$ cat src/rtl/cache_fill_fsm.sv
// Cache miss fill controller: fetches an 8-word block from pipelined main memory
// and writes it into the data array, then strobes the tag write.
// Optional critical-word-first ordering: define FILL_CRITICAL_WORD_FIRST_EN.
module cache_fill_fsm #(
  parameter int DWIDTH = 16,
  parameter int AWIDTH = 16
) (
  input  logic              clk,
  input  logic              rst,
  input  logic              miss_detected,
  input  logic [AWIDTH-1:0] miss_address,
  input  logic [DWIDTH-1:0] memory_data,
  input  logic              memory_data_valid,
  output logic              fsm_busy,
  output logic              memory_en,
  output logic [AWIDTH-1:0] memory_address,
  output logic              write_data_array,
  output logic [2:0]        word_index,
  output logic [DWIDTH-1:0] fill_data,
  output logic              write_tag_array
);

  typedef enum logic {
    IDLE = 1'b0,
    FILL = 1'b1
  } state_e;

  state_e            state_q, state_d;
  logic [3:0]        issue_cnt_q, issue_cnt_d;
  logic [3:0]        recv_cnt_q, recv_cnt_d;
  // Only the block number is kept; the low nibble is rebuilt from the word offset,
  // so request addresses can never carry out of the block.
  logic [AWIDTH-5:0] base_q, base_d;
  logic [2:0]        req_off;
  logic [2:0]        ret_off;

`ifdef FILL_CRITICAL_WORD_FIRST_EN
  logic [2:0] start_q, start_d;

  always_comb begin
    start_d = start_q;
    if (state_q == IDLE && miss_detected) begin
      start_d = miss_address[3:1];
    end
  end

  always_ff @(posedge clk or negedge rst) begin
    if (!rst) begin
      start_q <= 3'd0;
    end else begin
      start_q <= start_d;
    end
  end

  // 3-bit sum wraps modulo 8, giving the wrap-around fill order.
  assign req_off = start_q + issue_cnt_q[2:0];
  assign ret_off = start_q + recv_cnt_q[2:0];
`else
  assign req_off = issue_cnt_q[2:0];
  assign ret_off = recv_cnt_q[2:0];
`endif

  assign fill_data = memory_data;

  always_comb begin
    state_d          = state_q;
    issue_cnt_d      = issue_cnt_q;
    recv_cnt_d       = recv_cnt_q;
    base_d           = base_q;
    fsm_busy         = 1'b0;
    memory_en        = 1'b0;
    memory_address   = '0;
    write_data_array = 1'b0;
    word_index       = 3'd0;
    write_tag_array  = 1'b0;

    unique case (state_q)
      IDLE: begin
        if (miss_detected) begin
          state_d     = FILL;
          issue_cnt_d = 4'd0;
          recv_cnt_d  = 4'd0;
          base_d      = miss_address[AWIDTH-1:4];
        end
      end

      FILL: begin
        fsm_busy = 1'b1;
        if (issue_cnt_q < 4'd8) begin
          memory_en      = 1'b1;
          memory_address = {base_q, req_off, 1'b0};
          issue_cnt_d    = issue_cnt_q + 4'd1;
        end
        // Completion is driven purely by counting returns, independent of latency.
        if (memory_data_valid) begin
          write_data_array = 1'b1;
          word_index       = ret_off;
          recv_cnt_d       = recv_cnt_q + 4'd1;
          if (recv_cnt_q == 4'd7) begin
            write_tag_array = 1'b1;
            state_d         = IDLE;
          end
        end
      end

      default: state_d = IDLE;
    endcase
  end

  always_ff @(posedge clk or negedge rst) begin
    if (!rst) begin
      state_q     <= IDLE;
      issue_cnt_q <= 4'd0;
      recv_cnt_q  <= 4'd0;
      base_q      <= '0;
    end else begin
      state_q     <= state_d;
      issue_cnt_q <= issue_cnt_d;
      recv_cnt_q  <= recv_cnt_d;
      base_q      <= base_d;
    end
  end

endmodule

$ cat config.mk
export PLATFORM = ihp-sg13g2
export DESIGN_NAME = cache_fill_fsm
export DESIGN_NICKNAME = d
export VERILOG_FILES = /design/src/rtl/cache_fill_fsm.sv
export SDC_FILE = /design/constraint.sdc
export NUM_CORES = 1
export LEC_CHECK = 0
export BUFFER_PORTS_ARGS = -buffer_cell sg13g2_buf_2
export CORE_UTILIZATION = 44
export DETAILED_ROUTE_END_ITERATION = 10
export PLACE_DENSITY_LB_ADDON = 0.2
export SYNTH_ARGS = -nofsm -noshare
export SYNTH_HDL_FRONTEND = slang
export SYNTH_SLANG_ARGS = --single-unit
$ cat constraint.sdc
create_clock -name clk -period 1.1 [get_ports clk]
set_input_delay 0 -clock clk [delete_from_list [all_inputs] [get_ports clk]]
set_output_delay 0 -clock clk [all_outputs]
set_load 0.05 [all_outputs]
==> flow_metrics.tcl <==
set metrics [dict create \
    syn_area_per_cell_um2 18.3 \
    die_w_um 101 \
    wl_per_cell_um 23.6 \
    syn-cell-area_um2 1950 \
    max_freq_ghz 0.987 \
    io_buffer_count 37 \
    arrival_ps 1010 \
    grt_pass1_vias 887 \
    hp-class "input pin to output pin" \
    seq_area_frac_synth_pct 52.9 \
    slew_violations 0 \
    synth_nets 142 \
    crit_path_start_kind "flop" \
    yosysWarnings 1 \
    synth_seq_cells 21 \
    area.growth.synth_to_final_pct 25.9 \
    ant_nets 0 \
    crit_chain "buf_1 -> nand4_1 -> nor3_2 -> buf_8" \
    antenna_cells 0 \
    multi_input_area_um2 677 \
    fp.dieH_um 101 \
    final_nets 187 \
    cp_max_fo 6 \
    coreArea_um2 4230 \
    die_area_um2 10300 \
    drive_above_1_share_pct 30.9 \
    min_period_ps 1010 \
    status "completed" \
    first_iter_violations 46 \
    cp.required_ps 1100 \
    worstSkewPairLatency_ps 200 \
    routed_wl_mm 3.59 \
    vdd_drop_max_v 0.00905 \
    cts_sinks 21 \
    cpPeakStageDelay_ps 230 \
    rows 17 \
    hpwl_mm 2.76 \
    critPathSlowestCell "dfrbpq_2" \
    grt_pass1_wl_mm 5.64 \
    htree_levels 2 \
    whs_ps 0.0436 \
    cts_buffers 5 \
    vias 808 \
    finalCritPeriodShare_pct 92.1 \
    nWellTaps 0 \
    relSlewSlack_pct 90.3 \
    antenna_found_initial 0 \
    grt_usage_pct 5.13 \
    tightest_slew_ps 243 \
    crit_type "flop to output pin" \
    netlist_instances 106 \
    maxCapViolations 0 \
    clk_path_buf_depth 2 \
    fin_worst_skew_ps 10.2 \
    fillers 233 \
    gp_congestion 0.492 \
    via_per_inst 5.32 \
    start_util_pct 46.0 \
    p_leak_nw 129 \
    route.detailed.drc 0 \
    grt-ovfl-total 0 \
    endpoint_kind "output pin" \
    powerDensity_nw_per_um2 1130 \
    finalPower_mw 2.77 \
    boundaryPins 75 \
    grt_setup_unrepaired "false" \
    finalSetupTns_ps 0 \
    cts_tree "built" \
    cts_root_buffer "buf_2" \
    drv_fanout 0 \
    hold_viol 0 \
    first_pass_iters 4 \
    clkTransAtPathRegs_ps 60 \
    yosysUniqueCellTypes 25 \
    grt_max_degree 9 \
    register_area_um2 1030 \
    setup_viol 0 \
]
==> cells by family after synthesis <==
kind of cell,Yosys count,synth area share [%]
AOI/OAI and AO/OA,6,2.99
xor gates and xnor gates,3,2.24
buffers and inverters,26,12.2
DFF,21,52.9
muxes,13,12.1
other,1,0.373
and+or+nand+nor,36,17.2
==> state kept, by name, indices dropped and copies added (netlist names) <==
signal and flops:
recv_cnt_q 4, state_q 1, base_q 12, issue_cnt_q 4
==> final timing paths <==
path | from | slack (ps) | cells after the start | endpoint
setup / recovery | state_q | 90 | 4 | write_tag_array
hold / removal | memory_data[7] | 0.04 | 0 | fill_data[7]
setup reg to reg | state_q | 90 | 6 | recv_cnt_q[3]
hold reg to reg | base_q[10] | 320 | 1 | base_q[10]
max in group asynchronous | rst | 750 | 2 | base_q[2]
min in group asynchronous | rst | 30 | 1 | issue_cnt_q[0]
==> report_power, final <==
group / switching, mW / internal [mW]
registers: 0.134 / 1.50
logic: 0.473 / 0.395
clock network: 0.169 / 0.0991
total: 0.776 / 1.99
==> cell usage in the layout, fill, tap and decap left out, types with 2 or more instances in the layout <==
master | netlist | layout
o21ai_1 | 4 | 4
and2_1 | 18 | 18
dfrbpq_1 | 21 | 20
xor2_1 | 2 | 2
buf_2 | 0 | 40
mux2_1 | 13 | 13
inv_1 | 4 | 7
nand3_1 | 2 | 2
dlygate4sd3_1 | 0 | 13
buf_4 | 1 | 2
nor2_1 | 6 | 6
buf_1 | 17 | 8
==> metal layers <==
layer,global-route usage [%],up-vias,wire length (µm)
Metal3,7.67,16,1480
Metal1,-,430,-
Metal2,13.4,362,2080
Metal5,0,-,0
Metal4,0.282,0,31
==> layout make-up <==
class	instances	share of cell area (%)
clock buffers	5	1.85
clock inverters	3	0.667
inverters	5	1.33
multi-input cells	58	27.6
flip-flops and latches	21	42.1
tie cells	1	0.296
repair buffers	59	26.1
==> critical path, delay by kind of cell (launching register included) <==
kind          cells  cell delay [ps]
flops             1              230
buf+inv           2              260
simple gates      2              330
==> cell usage after synthesis <==
| library cell | n | area, µm² |
|---|---|---|
| a21o_1 | 1 | 12.7 |
| a21oi_1 | 1 | 9.07 |
| buf_1 | 17 | 123 |
| buf_4 | 1 | 14.5 |
| and2_1 | 18 | 163 |
| nor3_2 | 1 | 16.3 |
| inv_2 | 1 | 7.26 |
| or3_1 | 1 | 12.7 |
| and3_1 | 1 | 12.7 |
| tielo | 1 | 7.26 |
| nand3_1 | 2 | 18.1 |
| nand2b_1 | 2 | 18.1 |
| xor2_1 | 2 | 29.0 |
| or2_1 | 1 | 9.07 |
| o21ai_1 | 4 | 36.3 |
| inv_1 | 4 | 21.8 |
| nand3b_1 | 1 | 12.7 |
| dfrbpq_1 | 21 | 1030 |
| nor2b_1 | 1 | 9.07 |
| mux2_1 | 13 | 236 |
| nor2_1 | 6 | 43.5 |
| buf_8 | 3 | 70.8 |
| nand4_1 | 1 | 10.9 |
| nand2_1 | 1 | 7.26 |
| xnor2_1 | 1 | 14.5 |
==> timing repair <==
action	CTS	global route
setup endpoints to repair	8	8
setup buffers	1	1
hold buffers	13	0
pin swaps	1	2
resized for setup	1	6
hold endpoints to repair	14	0
==> through the flow <==
step / utilization (%) / setup WS [ps] / cell area, µm² / std cells
5_1_grt: 58.0 / 9.73 / 2450 / 152
2_1_floorplan: - / -51.2 / 1950 / 106
6_report: 58.0 / 87.0 / 2450 / 152
3_3_place_gp: 50.3 / 204 / 2120 / 129
3_5_place_dp: 50.3 / 190 / 2120 / 129
4_1_cts: 57.0 / 1.59 / 2410 / 151
Note: power is estimated with default switching activity, not from simulation.
